`src/rtl/gyro_axis_filter.sv`:
```
// rtl/gyro_axis_filter.sv - per-axis moving-average filter for gyro X/Y/Z rates
//
// Samples the three signed gyro axes every CLK_DIV cycles while EN is high,
// keeps a running sum over the last 2^LOG2_DEPTH samples of each axis and
// publishes the floored averages with a one-cycle VALID strobe. MOTION flags
// any averaged axis whose magnitude exceeds THRESH.
//
// Ports:
//   CLK                  system clock
//   RST                  synchronous active-high reset
//   EN                   sampling enable (0 holds the sample timer at 0)
//   X, Y, Z              signed 16-bit axis rates from the gyro front end
//   X_AVG, Y_AVG, Z_AVG  signed windowed averages
//   VALID                one-cycle pulse when the averages update
//   MOTION               level, 1 when any |average| > THRESH
module gyro_axis_filter #(
  parameter int          CLK_DIV    = 100000,
  parameter int          LOG2_DEPTH = 3,
  parameter logic [15:0] THRESH     = 16'd1000
) (
  input  logic               CLK,
  input  logic               RST,
  input  logic               EN,
  input  logic signed [15:0] X,
  input  logic signed [15:0] Y,
  input  logic signed [15:0] Z,
  output logic signed [15:0] X_AVG,
  output logic signed [15:0] Y_AVG,
  output logic signed [15:0] Z_AVG,
  output logic               VALID,
  output logic               MOTION
);

  localparam int DEPTH = 1 << LOG2_DEPTH;
  localparam int SUM_W = 16 + LOG2_DEPTH;
  localparam int CNT_W = $clog2(CLK_DIV);

  localparam logic [CNT_W-1:0]    CNT_MAX  = CNT_W'(CLK_DIV - 1);
  localparam logic [LOG2_DEPTH:0] FILL_MAX = (LOG2_DEPTH + 1)'(DEPTH);

  localparam logic [1:0] S_IDLE    = 2'd0;
  localparam logic [1:0] S_CAPTURE = 2'd1;
  localparam logic [1:0] S_ACCUM   = 2'd2;
  localparam logic [1:0] S_PUBLISH = 2'd3;

  logic [1:0]            state;
  logic [CNT_W-1:0]      cnt;
  logic                  tick;
  logic [LOG2_DEPTH-1:0] wr_ptr;
  logic [LOG2_DEPTH:0]   fill;
  logic                  full;
  logic                  full_next;

  logic signed [15:0] smp_x, smp_y, smp_z;
  logic signed [15:0] old_x, old_y, old_z;

  logic signed [SUM_W-1:0] sum_x, sum_y, sum_z;
  logic signed [SUM_W-1:0] nxt_x, nxt_y, nxt_z;
  logic signed [15:0]      avg_x, avg_y, avg_z;
  logic                    motion_next;

  // Ring buffers hold raw samples; they are never reset because the sums
  // only subtract the oldest entry once the window has been refilled.
  logic signed [15:0] buf_x [DEPTH];
  logic signed [15:0] buf_y [DEPTH];
  logic signed [15:0] buf_z [DEPTH];

  function automatic logic signed [SUM_W-1:0] sum_step(
    input logic signed [SUM_W-1:0] s,
    input logic signed [15:0]      n,
    input logic signed [15:0]      o,
    input logic                    sub
  );
    logic signed [SUM_W-1:0] n_ext;
    logic signed [SUM_W-1:0] o_ext;
    n_ext = {{LOG2_DEPTH{n[15]}}, n};
    o_ext = sub ? {{LOG2_DEPTH{o[15]}}, o} : '0;
    return s + n_ext - o_ext;
  endfunction

  // 17-bit magnitude so that -32768 maps to 32768 instead of wrapping.
  function automatic logic [16:0] mag17(input logic signed [15:0] v);
    return v[15] ? (17'd0 - {v[15], v}) : {1'b0, v};
  endfunction

  assign tick      = EN && (cnt == CNT_MAX);
  assign full      = (fill == FILL_MAX);
  assign full_next = full || (fill == FILL_MAX - 1'b1);

  assign nxt_x = sum_step(sum_x, smp_x, old_x, full);
  assign nxt_y = sum_step(sum_y, smp_y, old_y, full);
  assign nxt_z = sum_step(sum_z, smp_z, old_z, full);

  // Dropping the low LOG2_DEPTH bits of a two's complement sum is an
  // arithmetic shift, i.e. division rounding toward -infinity. The window
  // average always fits in 16 bits, so the top 16 bits are the result.
  assign avg_x = nxt_x[LOG2_DEPTH +: 16];
  assign avg_y = nxt_y[LOG2_DEPTH +: 16];
  assign avg_z = nxt_z[LOG2_DEPTH +: 16];

  assign motion_next = (mag17(avg_x) > {1'b0, THRESH}) ||
                       (mag17(avg_y) > {1'b0, THRESH}) ||
                       (mag17(avg_z) > {1'b0, THRESH});

  // The averages are computed from the sums being written at the end of
  // ACCUM and registered on the same edge, so they and VALID become visible
  // together during the PUBLISH cycle.
  always_ff @(posedge CLK) begin
    if (RST) begin
      state  <= S_IDLE;
      cnt    <= '0;
      wr_ptr <= '0;
      fill   <= '0;
      sum_x  <= '0;
      sum_y  <= '0;
      sum_z  <= '0;
      smp_x  <= '0;
      smp_y  <= '0;
      smp_z  <= '0;
      old_x  <= '0;
      old_y  <= '0;
      old_z  <= '0;
      X_AVG  <= '0;
      Y_AVG  <= '0;
      Z_AVG  <= '0;
      VALID  <= 1'b0;
      MOTION <= 1'b0;
    end else begin
      if (!EN || tick) begin
        cnt <= '0;
      end else begin
        cnt <= cnt + 1'b1;
      end

      VALID <= 1'b0;

      case (state)
        S_IDLE: begin
          if (tick) begin
            state <= S_CAPTURE;
          end
        end
        S_CAPTURE: begin
          smp_x <= X;
          smp_y <= Y;
          smp_z <= Z;
          old_x <= buf_x[wr_ptr];
          old_y <= buf_y[wr_ptr];
          old_z <= buf_z[wr_ptr];
          state <= S_ACCUM;
        end
        S_ACCUM: begin
          sum_x  <= nxt_x;
          sum_y  <= nxt_y;
          sum_z  <= nxt_z;
          wr_ptr <= wr_ptr + 1'b1;
          if (!full) begin
            fill <= fill + 1'b1;
          end
          if (full_next) begin
            X_AVG  <= avg_x;
            Y_AVG  <= avg_y;
            Z_AVG  <= avg_z;
            MOTION <= motion_next;
            VALID  <= 1'b1;
          end
          state <= S_PUBLISH;
        end
        S_PUBLISH: begin
          state <= S_IDLE;
        end
        default: begin
          state <= S_IDLE;
        end
      endcase
    end
  end

  always_ff @(posedge CLK) begin
    if (!RST && (state == S_ACCUM)) begin
      buf_x[wr_ptr] <= smp_x;
      buf_y[wr_ptr] <= smp_y;
      buf_z[wr_ptr] <= smp_z;
    end
  end

endmodule

```
`config.mk`:
```
export PLATFORM = asap7
export DESIGN_NAME = gyro_axis_filter
export DESIGN_NICKNAME = d
export VERILOG_FILES = /design/src/rtl/gyro_axis_filter.sv
export SDC_FILE = /design/constraint.sdc
export NUM_CORES = 1
export LEC_CHECK = 0
export ABC_AREA = 0
export BUFFER_PORTS_ARGS = -buffer_cell BUFx4_ASAP7_75t_R
export CAP_MARGIN = 20
export CORE_MARGIN = 1.5
export CORE_UTILIZATION = 45
export CORNER = BC
export DETAILED_ROUTE_END_ITERATION = 8
export PLACE_DENSITY = 0.64
export SLEW_MARGIN = 15
export SYNTH_ARGS = -nofsm -noshare
export SYNTH_HDL_FRONTEND = slang
export SYNTH_SLANG_ARGS = --single-unit
```
`constraint.sdc`:
```
# times in ps, capacitances in fF
create_clock -name CLK -period 660 [get_ports CLK]
set_clock_uncertainty 20 [all_clocks]
set_input_delay 132 -clock CLK [delete_from_list [all_inputs] [get_ports CLK]]
set_output_delay 132 -clock CLK [all_outputs]
set_load 5 [all_outputs]
```
# ---- Word level (Yosys, flattened, before mapping)
# Memories as Yosys holds them, arrays and structs flattened. A register that Yosys moved wholly into a read port is not among the register bits.
# Index checks and enable logic that the tools add are counted.
dict set report totals {
  register_bits 181
  mem_bits_rw 384
  in_bits 51
  output_inout_bits 50
  wordCells 66
  memories 3
}
dict set report classes {
  n_addsub 12
  magnitude_cmp 3
  n_eq_ne 7
  mux 11
  bitwise_logic 2
  reduce_logical 13
}
# memory depth word_bits read_ports rd_clocked_by_memory_dff write_ports line_no
set memory_table {}
lappend memory_table {buf_x 8 16 1 1 1 64} ;# logic signed [15:0] buf_x [DEPTH];
lappend memory_table {buf_y 8 16 1 1 1 65} ;# logic signed [15:0] buf_y [DEPTH];
lappend memory_table {buf_z 8 16 1 1 1 66} ;# logic signed [15:0] buf_z [DEPTH];
# operator count
set ops {}
lappend ops {{$add A19 B16 Y19} 3}
lappend ops {{$mux W19} 3}
lappend ops {{$sub A19 B19 Y19} 3}
lappend ops {{$gt A17 B10 Y1 const B} 3}
lappend ops {{$mux W17} 3}
lappend ops {{$sub A1 B16 Y17 const A} 3}
lappend ops {{$add A17 B1 Y17 const B} 1}
lappend ops {{$eq A17 B17 Y1 const B} 1}
lappend ops {{$pmux W2 S4} 1}
lappend ops {{$add A4 B1 Y4 const B} 1}
lappend ops {{$eq A2 B2 Y1 const B} 2}
lappend ops {{$eq A4 B3 Y1 const B} 1}
lappend ops {{$eq A4 B4 Y1 const B} 1}
lappend ops {{$logic_or A1 B1 Y1} 4}
lappend ops {{$reduce_and A2 Y1} 2}
lappend ops {{$reduce_or A2 Y1} 2}
lappend ops {{$add A3 B1 Y3 const B} 1}
lappend ops {{$mux W1} 3}
lappend ops {{$eq A2 B1 Y1 const B} 1}
lappend ops {{$logic_and A1 B1 Y1} 2}
lappend ops {{$logic_not A1 Y1} 2}
lappend ops {{$logic_not A2 Y1} 1}
lappend ops {{$mux W2} 1}
lappend ops {{$ne A2 B2 Y1 const B} 1}
lappend ops {{$not A1 Y1} 2}

# ---- Logic depth before layout (Yosys ltp)
# Gate-level depths: netlist of the first run.
dict set report logic_depth {
  ltp_word 8
  depth_mapped 23
  depth_no_buf 21
}

# ---- Least setup slack after synthesis of the first run
# OpenSTA, ideal clock, no wires.
dict set report synth_path {
  kind {register to register}
  startpoint {register fill[0]}
  endpoint {register MOTION}
  setup_ps 15.4
  arrival_time_ps 575.3
  t_required_ps 624.6
  slack_ps 49.4
  stages_incl_launch_ff 24
  synth_period_minus_slack_ps 610.6
  cell_sequence {DFFHQNx1 INVx1 OR4x1 BUFx2 BUFx2 BUFx2 OR2x2 FAx1 FAx1 FAx1 INVx1 FAx1 MAJx2 OA221x2 OR2x2 XNOR2x1 OR5x1 OR4x1 OR4x2 OA21x2 XOR2x2 NOR2x1 AND5x2 AOI21x1}
}
dict set report synth_between {
  elab_chain_len 8
  word_cells_on_any_way 21
}
# item line_no
set synth_rtl {}
lappend synth_rtl {{start, declared} 50} ;# logic [LOG2_DEPTH:0] fill;
lappend synth_rtl {{start signal, assigned} 158} ;# fill <= fill + 1'b1;
lappend synth_rtl {{$eq A4 B4 Y1} 87} ;# assign full = (fill == FILL_MAX);
lappend synth_rtl {{$mux W19} 77} ;# o_ext = sub ? {{LOG2_DEPTH{o[15]}}, o} : '0;
lappend synth_rtl {{$sub A19 B19 Y19} 78} ;# return s + n_ext - o_ext;
lappend synth_rtl {{$sub A1 B16 Y17} 83} ;# return v[15] ? (17'd0 - {v[15], v}) : {1'b0, v};
lappend synth_rtl {{$mux W17} 83}
lappend synth_rtl {{$gt A17 B10 Y1, on equally long branches} {101, 102}}
lappend synth_rtl {{$logic_or A1 B1 Y1} 101} ;# assign motion_next = (mag17(avg_x) > {1'b0, THRESH}) ||
lappend synth_rtl {{$logic_or A1 B1 Y1} 102} ;# (mag17(avg_y) > {1'b0, THRESH}) ||
lappend synth_rtl {{end signal, assigned} 164} ;# MOTION <= motion_next;
lappend synth_rtl {{end, declared} 31} ;# output logic MOTION
# Parallel ways exist; a longest one is shown, timed or not.
# A chain may end at the register's enable or synchronous reset.

# ---- Final worst setup path of the first run
# Ends and elaborated chain as after synthesis.

==> results of run 1 <==
-- synth_stat cells, types with 6 or more instances --
cell type / number
AND2x2_ASAP7_75t_R: 228
AND3x1_ASAP7_75t_R: 32
AND4x1_ASAP7_75t_R: 14
AO21x1_ASAP7_75t_R: 202
AOI211x1_ASAP7_75t_R: 6
AOI21x1_ASAP7_75t_R: 57
BUFx2_ASAP7_75t_R: 249
DFFHQNx1_ASAP7_75t_R: 613
FAx1_ASAP7_75t_R: 58
INVx1_ASAP7_75t_R: 287
MAJx2_ASAP7_75t_R: 55
NAND2x1_ASAP7_75t_R: 505
NOR2x1_ASAP7_75t_R: 80
OA211x2_ASAP7_75t_R: 305
OA21x2_ASAP7_75t_R: 422
OAI21x1_ASAP7_75t_R: 18
OR2x2_ASAP7_75t_R: 142
OR3x1_ASAP7_75t_R: 115
OR4x1_ASAP7_75t_R: 16
XNOR2x2_ASAP7_75t_R: 48
XOR2x2_ASAP7_75t_R: 66
-- power groups by stage --
stage | Clock (mW) | Sequential (mW) | Combinational (mW)
6_report | 1.00 | 1.43 | 0.142
2_1_floorplan | 0 | 1.47 | 0.127
3_3_place_gp | 0 | 1.47 | 0.142
5_1_grt | 1.05 | 1.43 | 0.149
3_5_place_dp | 0 | 1.47 | 0.142
4_1_cts | 1.01 | 1.43 | 0.143
-- registers in the layout (all words and copies together) (netlist names), 2 cells and up --
signal	cells
X_AVG	16
Y_AVG	16
Z_AVG	16
buf_x	128
buf_y	128
buf_z	128
cnt	17
fill	4
old_x	16
old_y	16
old_z	16
smp_x	16
smp_y	16
smp_z	16
state	2
sum_x	19
sum_y	19
sum_z	19
wr_ptr	3
-- area by class of cell --
class                           instances  area (um2)  area share (%)
Inverter                              287        12.6            2.65
Clock inverter                          9       0.729           0.153
Sequential cell                       613         179            37.5
Timing Repair Buffer                  129        13.5            2.83
Tap cell                              293        8.54            1.79
Multi-Input combinational cell       2415         250            52.6
Clock buffer                           47        11.8            2.47
-- worst reg2reg max path: cells and delay by family (launching register included) --
| family | cells | stage delay (ps) |
|---|---|---|
| compound gates | 4 | 77 |
| xor+xnor | 3 | 87 |
| fa+ha+maj | 1 | 84 |
| buf+inv | 2 | 50 |
| flops | 1 | 46 |
| simple gates | 7 | 224 |
-- worst max-delay path by stage --
stage,cells past startpoint,slack (ps),startpoint,to
detailed placement,17,71,fill[0],MOTION
global placement,17,79,fill[0],MOTION
floorplan,23,49,fill[0],MOTION
global route,17,54,fill[0],MOTION
CTS,17,74,fill[0],MOTION
finish,17,68,fill[0],MOTION
-- per-layer routing --
layer,track usage [%],vias up,wire length [um]
M7,0,-,0
M6,0,0,0
M5,0.969,0,117
M4,1.81,105,883
M3,18.1,1317,4470
M2,24.8,17059,4380
M1,-,11570,-
-- cells by family (layout without fill, tap and decap cells) --
| logic type | count (synthesis) | count (layout) |
|---|---|---|
| flip-flops | 613 | 613 |
| XOR/XNOR | 115 | 115 |
| adder cells (fa/ha/maj) | 113 | 113 |
| AO/OA/AOI/OAI | 1033 | 1033 |
| buffers and inverters | 540 | 472 |
| AND/OR/NAND/NOR | 1154 | 1154 |
-- stage by stage --
step	cell area (um2)	power, mW	utilization (%)	hold slack, ps
global placement	464	1.61	46.0	14.7
finish	476	2.57	47.2	15.0
global route	476	2.63	47.2	16.1
floorplan	460	1.60	-	14.0
CTS	476	2.58	47.2	15.3
detailed placement	464	1.61	46.0	15.1
==> impl_metrics.tcl, run 1 <==
set metrics [dict create \
    cts.sink_count 613 \
    worstHoldEndpoint "buf_x[4][0]" \
    maxCapViolCount 0 \
    ir_worst_vdd_mv 3.18 \
    wirelength_um 9860 \
    r2r_cell_count 17 \
    portBuffers 100 \
    fraction_of_layout_instances_using_a_drive_strength_above_1_pct 42.3 \
    total_standard_cell_area_after_synthesis_um2 460 \
    num-nets-final 3586 \
    setup.worst_path.class "flip-flop to flip-flop" \
    synth_comb_area_leader "compound AO/OA/AOI/OAI gates" \
    gp_congestion 0.559 \
    post_cts_resized 0 \
    timing.critical_path.max_delay_family "simple AND/OR/NAND/NOR gates" \
    switching_power_uw 569 \
    post_synth_fa_ha_maj_area_fraction_pct 4.14 \
    number_of_buffer_and_inverter_stages_on_the_critical_path 2 \
    holdBufCountCts 0 \
    first_global_vias 26302 \
    synth.distinct_cells 44 \
    postLayoutSetupSlackWorst_ps 68.3 \
    setup_violations 0 \
    routed-via-count 30051 \
    synthesized_area_fraction_occupied_by_ao_oa_aoi_and_oai_cells_pct 23.9 \
    timing.final.hold_violations 0 \
    firstDrtPassIters 4 \
    critPathRequiredTime_ps 716 \
    post_cts_repair_setup_buffers 0 \
    layout-area-overhead-vs-synth_pct 3.52 \
    route.antenna.remaining_nets 0 \
    initialDrtViolationCount 545 \
    detail_route.vias_per_cell 7.92 \
    initial_core_util_pct 45.6 \
    synth_flop_cell "DFFHQNx1_ASAP7_75t_R" \
    ff2ff_setup_slack_ps 68 \
    drt_drc_violations_left 0 \
    synth.net_count 3677 \
    place_hpwl_um 6180 \
    power_frac_comb_pct 5.5 \
    final.min_clock_period_ps 592 \
    final_cell_count_no_fill 3793 \
    seq_area_frac_synth_pct 38.8 \
    post-synth-top-area-cell "DFFHQNx1_ASAP7_75t_R" \
    antenna_cells_inserted 0 \
    synth_seq_cells 613 \
    intPower_mw 2.00 \
    worstHoldStart "buf_x[4][0]" \
    yosys.area.top_type_share_pct 38.8 \
    io_pins 101 \
    most-common-layout-cells "DFFHQNx1_ASAP7_75t_R, NAND2x1_ASAP7_75t_R, OA21x2_ASAP7_75t_R, OA211x2_ASAP7_75t_R, INVx1_ASAP7_75t_R" \
    n_fill_cell 5137 \
    start_kind "flip-flop" \
    chipHeight_um 35.0 \
    placementRows 117 \
    cts_made_buffers 31 \
    power_density_nw_per_um2 5400 \
    grt_start_max_net_pins 169 \
    yosysWarnings 1 \
    run_status "finished, final reports clean" \
    worst_slew_margin_rel_pct 9.61 \
    seq_power_share_pct 55.5 \
    critical-path-slowest-cell "FAx1_ASAP7_75t_R" \
    die-width_um 35.0 \
    upper_clock_frequency_limit_ghz 1.69 \
    endpoint_kind "flip-flop" \
    crit_chain "INVx1, OR4x1, BUFx3, OR2x2, FAx1, XOR2x2, AND4x1, AO221x1, AO21x1, XOR2x2, OR3x1, OR3x1, OA21x2, XNOR2x2, AND5x1, AND5x2, AOI21x1" \
    critPathMaxStageDelay_ps 84 \
    fp.coreArea_um2 1010 \
    power_frac_clock_pct 38.9 \
    place_inst 3737 \
    ys_top_cells_by_area "DFFHQNx1_ASAP7_75t_R, NAND2x1_ASAP7_75t_R, OA21x2_ASAP7_75t_R" \
    timing.critical_path.arrival_ps 648 \
    r2r_end "MOTION" \
    synth-simple-area-share_pct 22.3 \
    period_share_pct 89.7 \
    worst-slew-pin-transition_ps 289 \
    synthesis.instances 3568 \
    worstReg2RegStart "fill[0]" \
    root_buf_cell "BUFx8_ASAP7_75t_R" \
    insertion_delay_ps 80 \
    timing.critical_path.fanout_max 37 \
    synth_async_sr_flop_share_pct 0 \
    hp-class "flip-flop to flip-flop" \
    syn_area_per_cell_um2 0.129 \
    p_sw_share_pct 22.1 \
    post-place-ws_ps 71.4 \
    maximum_buffer_depth_of_the_clock_tree 3 \
    yosys.area_share.xor_xnor_pct 4.01 \
    groute.usage.overall_pct 9.37 \
    final-max-slew-violation-count 0 \
    detail_route.wl_per_cell_um 2.60 \
    clock_tree.htree_level_count 1 \
    grt_overflow 0 \
    tns_ps 0 \
    cts_tree "done" \
    clk_pin_slew_worst_paths_ps 16 \
    grt_first_pass_wirelength_um 14900 \
    holdPathStages 1 \
    most_common_cell_after_layout_fill_and_taps_aside "DFFHQNx1_ASAP7_75t_R" \
    rsz_0062_raised_after_global_routing "no" \
    floorplan_die_area_um2 1220 \
    leakagePower_nw 344 \
]
No activity file was read; power rests on OpenSTA's default activity.
==> inputs of run 2 (changes only) <==
CORE_UTILIZATION = 67   (was 45)
PLACE_DENSITY = 0.88   (was 0.64)
clock period = 764 ps   (was 660 ps; I/O delays follow)
==> impl_metrics.tcl, run 2 (synthesis gave the netlist of run 1 again) <==
set metrics [dict create \
    place_hpwl_um 6270 \
    tns_ps 0 \
    die-width_um 29.2 \
    timing.final.hold_violations 0 \
    maximum_buffer_depth_of_the_clock_tree 3 \
    layout-area-overhead-vs-synth_pct 3.45 \
    final_cell_count_no_fill 3744 \
    routed-via-count 30773 \
    gp_congestion 0.585 \
    critPathMaxStageDelay_ps 103 \
    hp-class "flip-flop to flip-flop" \
    setup_violations 0 \
    antenna_cells_inserted 0 \
    io_pins 101 \
    power_density_nw_per_um2 4730 \
    n_fill_cell 3300 \
    clk_pin_slew_worst_paths_ps 16 \
    crit_chain "INVx1, OR4x1, BUFx3, OR2x2, FAx1, OA211x2, AO21x1, OR2x2, XNOR2x1, OR5x1, OR4x1, OR4x2, OA21x2, XOR2x2, NOR2x1, AND5x2, AOI21x1" \
    initialDrtViolationCount 822 \
    timing.critical_path.arrival_ps 656 \
    grt_start_max_net_pins 88 \
    final-max-slew-violation-count 0 \
    worst_slew_margin_rel_pct 29.1 \
    most-common-layout-cells "DFFHQNx1_ASAP7_75t_R, NAND2x1_ASAP7_75t_R, OA21x2_ASAP7_75t_R, OA211x2_ASAP7_75t_R, INVx1_ASAP7_75t_R" \
    most_common_cell_after_layout_fill_and_taps_aside "DFFHQNx1_ASAP7_75t_R" \
    insertion_delay_ps 80 \
    critPathRequiredTime_ps 813 \
    critical-path-slowest-cell "FAx1_ASAP7_75t_R" \
    leakagePower_nw 344 \
    rsz_0062_raised_after_global_routing "no" \
    detail_route.vias_per_cell 8.22 \
    floorplan_die_area_um2 853 \
    place_inst 3687 \
    start_kind "flip-flop" \
    clock_tree.htree_level_count 1 \
    holdBufCountCts 0 \
    grt_first_pass_wirelength_um 14600 \
    portBuffers 100 \
    fp.coreArea_um2 679 \
    cts_made_buffers 30 \
    reg_top3 "buf_x: 128 flops, buf_y: 128 flops, buf_z: 128 flops" \
    run_status "finished, final reports clean" \
    drt_drc_violations_left 0 \
    holdWs_ps 15.1 \
    fin_area_um2 476 \
    worst-slew-pin-transition_ps 227 \
    placed_area_um2 462 \
    placementRows 96 \
    post_cts_repair_setup_buffers 0 \
    maxCapViolCount 0 \
    post_cts_resized 0 \
    endpoint_kind "flip-flop" \
    grt_overflow 0 \
    final.min_clock_period_ps 607 \
    upper_clock_frequency_limit_ghz 1.65 \
    fraction_of_layout_instances_using_a_drive_strength_above_1_pct 42.3 \
    detail_route.wl_per_cell_um 2.50 \
    chipHeight_um 29.2 \
    root_buf_cell "BUFx8_ASAP7_75t_R" \
    finish.utilization_pct 70.1 \
    ir_worst_vdd_mv 2.57 \
    number_of_buffer_and_inverter_stages_on_the_critical_path 2 \
    firstDrtPassIters 5 \
    num-nets-final 3588 \
    groute.usage.overall_pct 12.7 \
    cts.sink_count 613 \
    initial_core_util_pct 67.8 \
    timing.critical_path.fanout_max 50 \
    route.antenna.remaining_nets 0 \
    timing.critical_path.max_delay_family "simple AND/OR/NAND/NOR gates" \
    wirelength_um 9360 \
    setup.worst_path.class "flip-flop to flip-flop" \
    cts_tree "done" \
    first_global_vias 28118 \
    period_share_pct 79.4 \
]
-- run 2: area by class of cell --
class	count	area [um2]	share of cell area (%)
repair buffers	132	13.7	2.87
clock inverters	8	1.18	0.248
inverters	287	12.6	2.65
multi-input cells	2415	250	52.6
clock buffers	48	12.4	2.61
well taps	241	7.03	1.48
flip-flops and latches	613	179	37.6
-- run 2: metal layers --
metal | routed length (um) | global-route usage (%) | up-vias
M2 | 3380 | 32.0 | 16963
M6 | 8 | 0 | 0
M7 | 0 | 0 | -
M4 | 1320 | 2.55 | 116
M3 | 4490 | 25.7 | 2110
M5 | 150 | 1.62 | 4
M1 | - | - | 11580
-- run 2: where the power goes --
group          total, mW  switching [mW]  internal [mW]
Sequential          1.23          0.0232           1.21
Combinational      0.125          0.0410         0.0841
Clock              0.893           0.429          0.463
Total               2.25           0.494           1.76
-- run 2: worst reg2reg max path: cells and delay by family (launching register included) --
kind,cells,stage delay [ps]
DFF,1,45
buffers and inverters,2,52
AOI/OAI and AO/OA,4,110
and+or+nand+nor,8,221
adders and majority gates,1,103
xor gates and xnor gates,2,48
-- run 2: worst paths after layout --
check              start          end  slack [ps]  depth (start not counted)
min reg2reg  buf_y[4][0]  buf_y[4][0]          15                          1
max reg2reg      fill[0]       MOTION         157                         17
max              fill[0]       MOTION         157                         17
min          buf_y[4][0]  buf_y[4][0]          15                          1
-- run 2: through the flow --
step / worst slack [ps] / total power [mW]
after floorplan: 153 / 1.38
after global placement: 170 / 1.39
after detailed placement: 156 / 1.40
after CTS: 161 / 2.25
after global routing: 144 / 2.29
final: 157 / 2.25
==> inputs of run 3 (changes only) <==
CORE_UTILIZATION = 63   (was 67)
PLACE_DENSITY = 0.84   (was 0.88)
clock period = 615 ps   (was 764 ps; I/O delays follow)
==> impl_metrics.tcl, run 3 (synthesis gave the netlist of run 1 again) <==
set metrics [dict create \
    run_status "finished, final reports clean" \
    portBuffers 100 \
    critPathRequiredTime_ps 667 \
    rsz_0062_raised_after_global_routing "no" \
    timing.final.hold_violations 0 \
    routed-via-count 31131 \
    grt_overflow 0 \
    worst-slew-pin-transition_ps 292 \
    m2_length_um 3560 \
    clock_tree.htree_level_count 1 \
    chipHeight_um 30.0 \
    m3WireLength_um 4590 \
    wirelength_um 9580 \
    hp-class "flip-flop to flip-flop" \
    floorplan_die_area_um2 902 \
    clk_pin_slew_worst_paths_ps 15 \
    drt_drc_violations_left 0 \
    ir_worst_vdd_mv 5.34 \
    start_kind "flip-flop" \
    setup_violations 0 \
    firstDrtPassIters 6 \
    tns_ps 0 \
    first_global_vias 27762 \
    reg_top3 "buf_x: 128 flops, buf_y: 128 flops, buf_z: 128 flops" \
    timing.critical_path.fanout_max 15 \
    most-common-layout-cells "DFFHQNx1_ASAP7_75t_R, NAND2x1_ASAP7_75t_R, OA21x2_ASAP7_75t_R, OA211x2_ASAP7_75t_R, INVx1_ASAP7_75t_R" \
    num-nets-final 3590 \
    power_density_nw_per_um2 5990 \
    totalPowerFinal_mw 2.86 \
    initialDrtViolationCount 721 \
    setup.worst_path.class "flip-flop to flip-flop" \
    place_hpwl_um 6250 \
    maxCapViolCount 0 \
    layout-area-overhead-vs-synth_pct 3.82 \
    route.antenna.remaining_nets 0 \
    upper_clock_frequency_limit_ghz 1.69 \
    placed_area_um2 463 \
    post_cts_repair_setup_buffers 0 \
    maximum_buffer_depth_of_the_clock_tree 3 \
    endpoint_kind "flip-flop" \
    timing.critical_path.arrival_ps 643 \
    fp.coreArea_um2 722 \
    fin_area_um2 478 \
    die-width_um 30.0 \
    detail_route.wl_per_cell_um 2.55 \
    final-max-slew-violation-count 0 \
    gp_congestion 0.585 \
    holdBufCountCts 0 \
    groute.usage.overall_pct 12.3 \
    routed.top_layer "M6" \
    most_common_cell_after_layout_fill_and_taps_aside "DFFHQNx1_ASAP7_75t_R" \
    antenna_cells_inserted 0 \
    final.min_clock_period_ps 592 \
    route.m4.wl_um 1280 \
    detail_route.vias_per_cell 8.30 \
    post_cts_resized 0 \
    worst_slew_margin_rel_pct 8.61 \
    root_buf_cell "BUFx8_ASAP7_75t_R" \
    grt_first_pass_wirelength_um 14800 \
    leakagePower_nw 346 \
    grt_start_max_net_pins 140 \
    cts_made_buffers 30 \
    period_share_pct 96.2 \
    io_pins 101 \
    placementRows 99 \
    initial_core_util_pct 63.8 \
    insertion_delay_ps 82 \
    cts.sink_count 613 \
    fraction_of_layout_instances_using_a_drive_strength_above_1_pct 42.4 \
    cts_tree "done" \
]
run 3: changes by cell type in the layout (fill, tap and decap cells not counted), moves of 2 or more:
cell	change
BUFx6f_ASAP7_75t_R	+5
BUFx24_ASAP7_75t_R	+3
BUFx4f_ASAP7_75t_R	-6
BUFx3_ASAP7_75t_R	-3
BUFx12_ASAP7_75t_R	+2
run 3: where the power goes:
| group | switching [mW] | internal, mW | total (mW) |
|---|---|---|---|
| registers | 0.0285 | 1.50 | 1.53 |
| clock network | 0.534 | 0.639 | 1.17 |
| logic | 0.0498 | 0.105 | 0.155 |
| total | 0.613 | 2.25 | 2.86 |
run 3: routing by layer:
metal | global-route usage [%] | vias to the layer above
M1 | - | 11577
M2 | 31.5 | 17293
M3 | 24.8 | 2127
M4 | 2.13 | 132
M5 | 1.48 | 2
M6 | 0 | 0
M7 | 0 | -
run 3: path summary, 6_finish.rpt:
| check | startpoint | to | slack, ps | cells after the start |
|---|---|---|---|---|
| setup / recovery | fill[0] | MOTION | 23 | 17 |
| hold / removal | buf_z[6][0] | buf_z[6][0] | 15 | 1 |
| setup reg to reg | fill[0] | MOTION | 23 | 17 |
| hold reg to reg | buf_z[6][0] | buf_z[6][0] | 15 | 1 |
run 3: metrics by stage:
step | setup WS [ps] | instances | hold WS [ps] | util [%]
detailed placement | 29.0 | 3697 | 15.1 | 64.2
finish | 23.2 | 3752 | 15.1 | 66.2
floorplan | 4.36 | 3568 | 14.0 | -
global placement | 42.7 | 3695 | 14.7 | 64.1
CTS | 27.2 | 3752 | 15.2 | 66.2
global route | 11.3 | 3752 | 15.9 | 66.2
run 3: critical path, stage by stage, from the launching register on:
cell and delay, ps:
DFFHQNx1_ASAP7_75t_R 45, INVx1_ASAP7_75t_R 14, OR4x1_ASAP7_75t_R 33, BUFx3_ASAP7_75t_R 25, OR2x2_ASAP7_75t_R 22, FAx1_ASAP7_75t_R 105
OA211x2_ASAP7_75t_R 63, AO21x1_ASAP7_75t_R 19, OR2x2_ASAP7_75t_R 21, XNOR2x1_ASAP7_75t_R 24, OR5x1_ASAP7_75t_R 36, OR4x1_ASAP7_75t_R 34
OR4x2_ASAP7_75t_R 37, OA21x2_ASAP7_75t_R 20, XOR2x2_ASAP7_75t_R 25, NOR2x1_ASAP7_75t_R 8, AND5x2_ASAP7_75t_R 19, AOI21x1_ASAP7_75t_R 8
run 3: cell type report:
cell class | instances | area (um2)
clock inverter | 7 | 1.06
sequential | 613 | 179
timing repair buffer | 134 | 14.1
inverter | 287 | 12.6
tap | 248 | 7.23
fill | 3428 | 244
clock buffer | 48 | 13.6
multi-input combinational | 2415 | 250
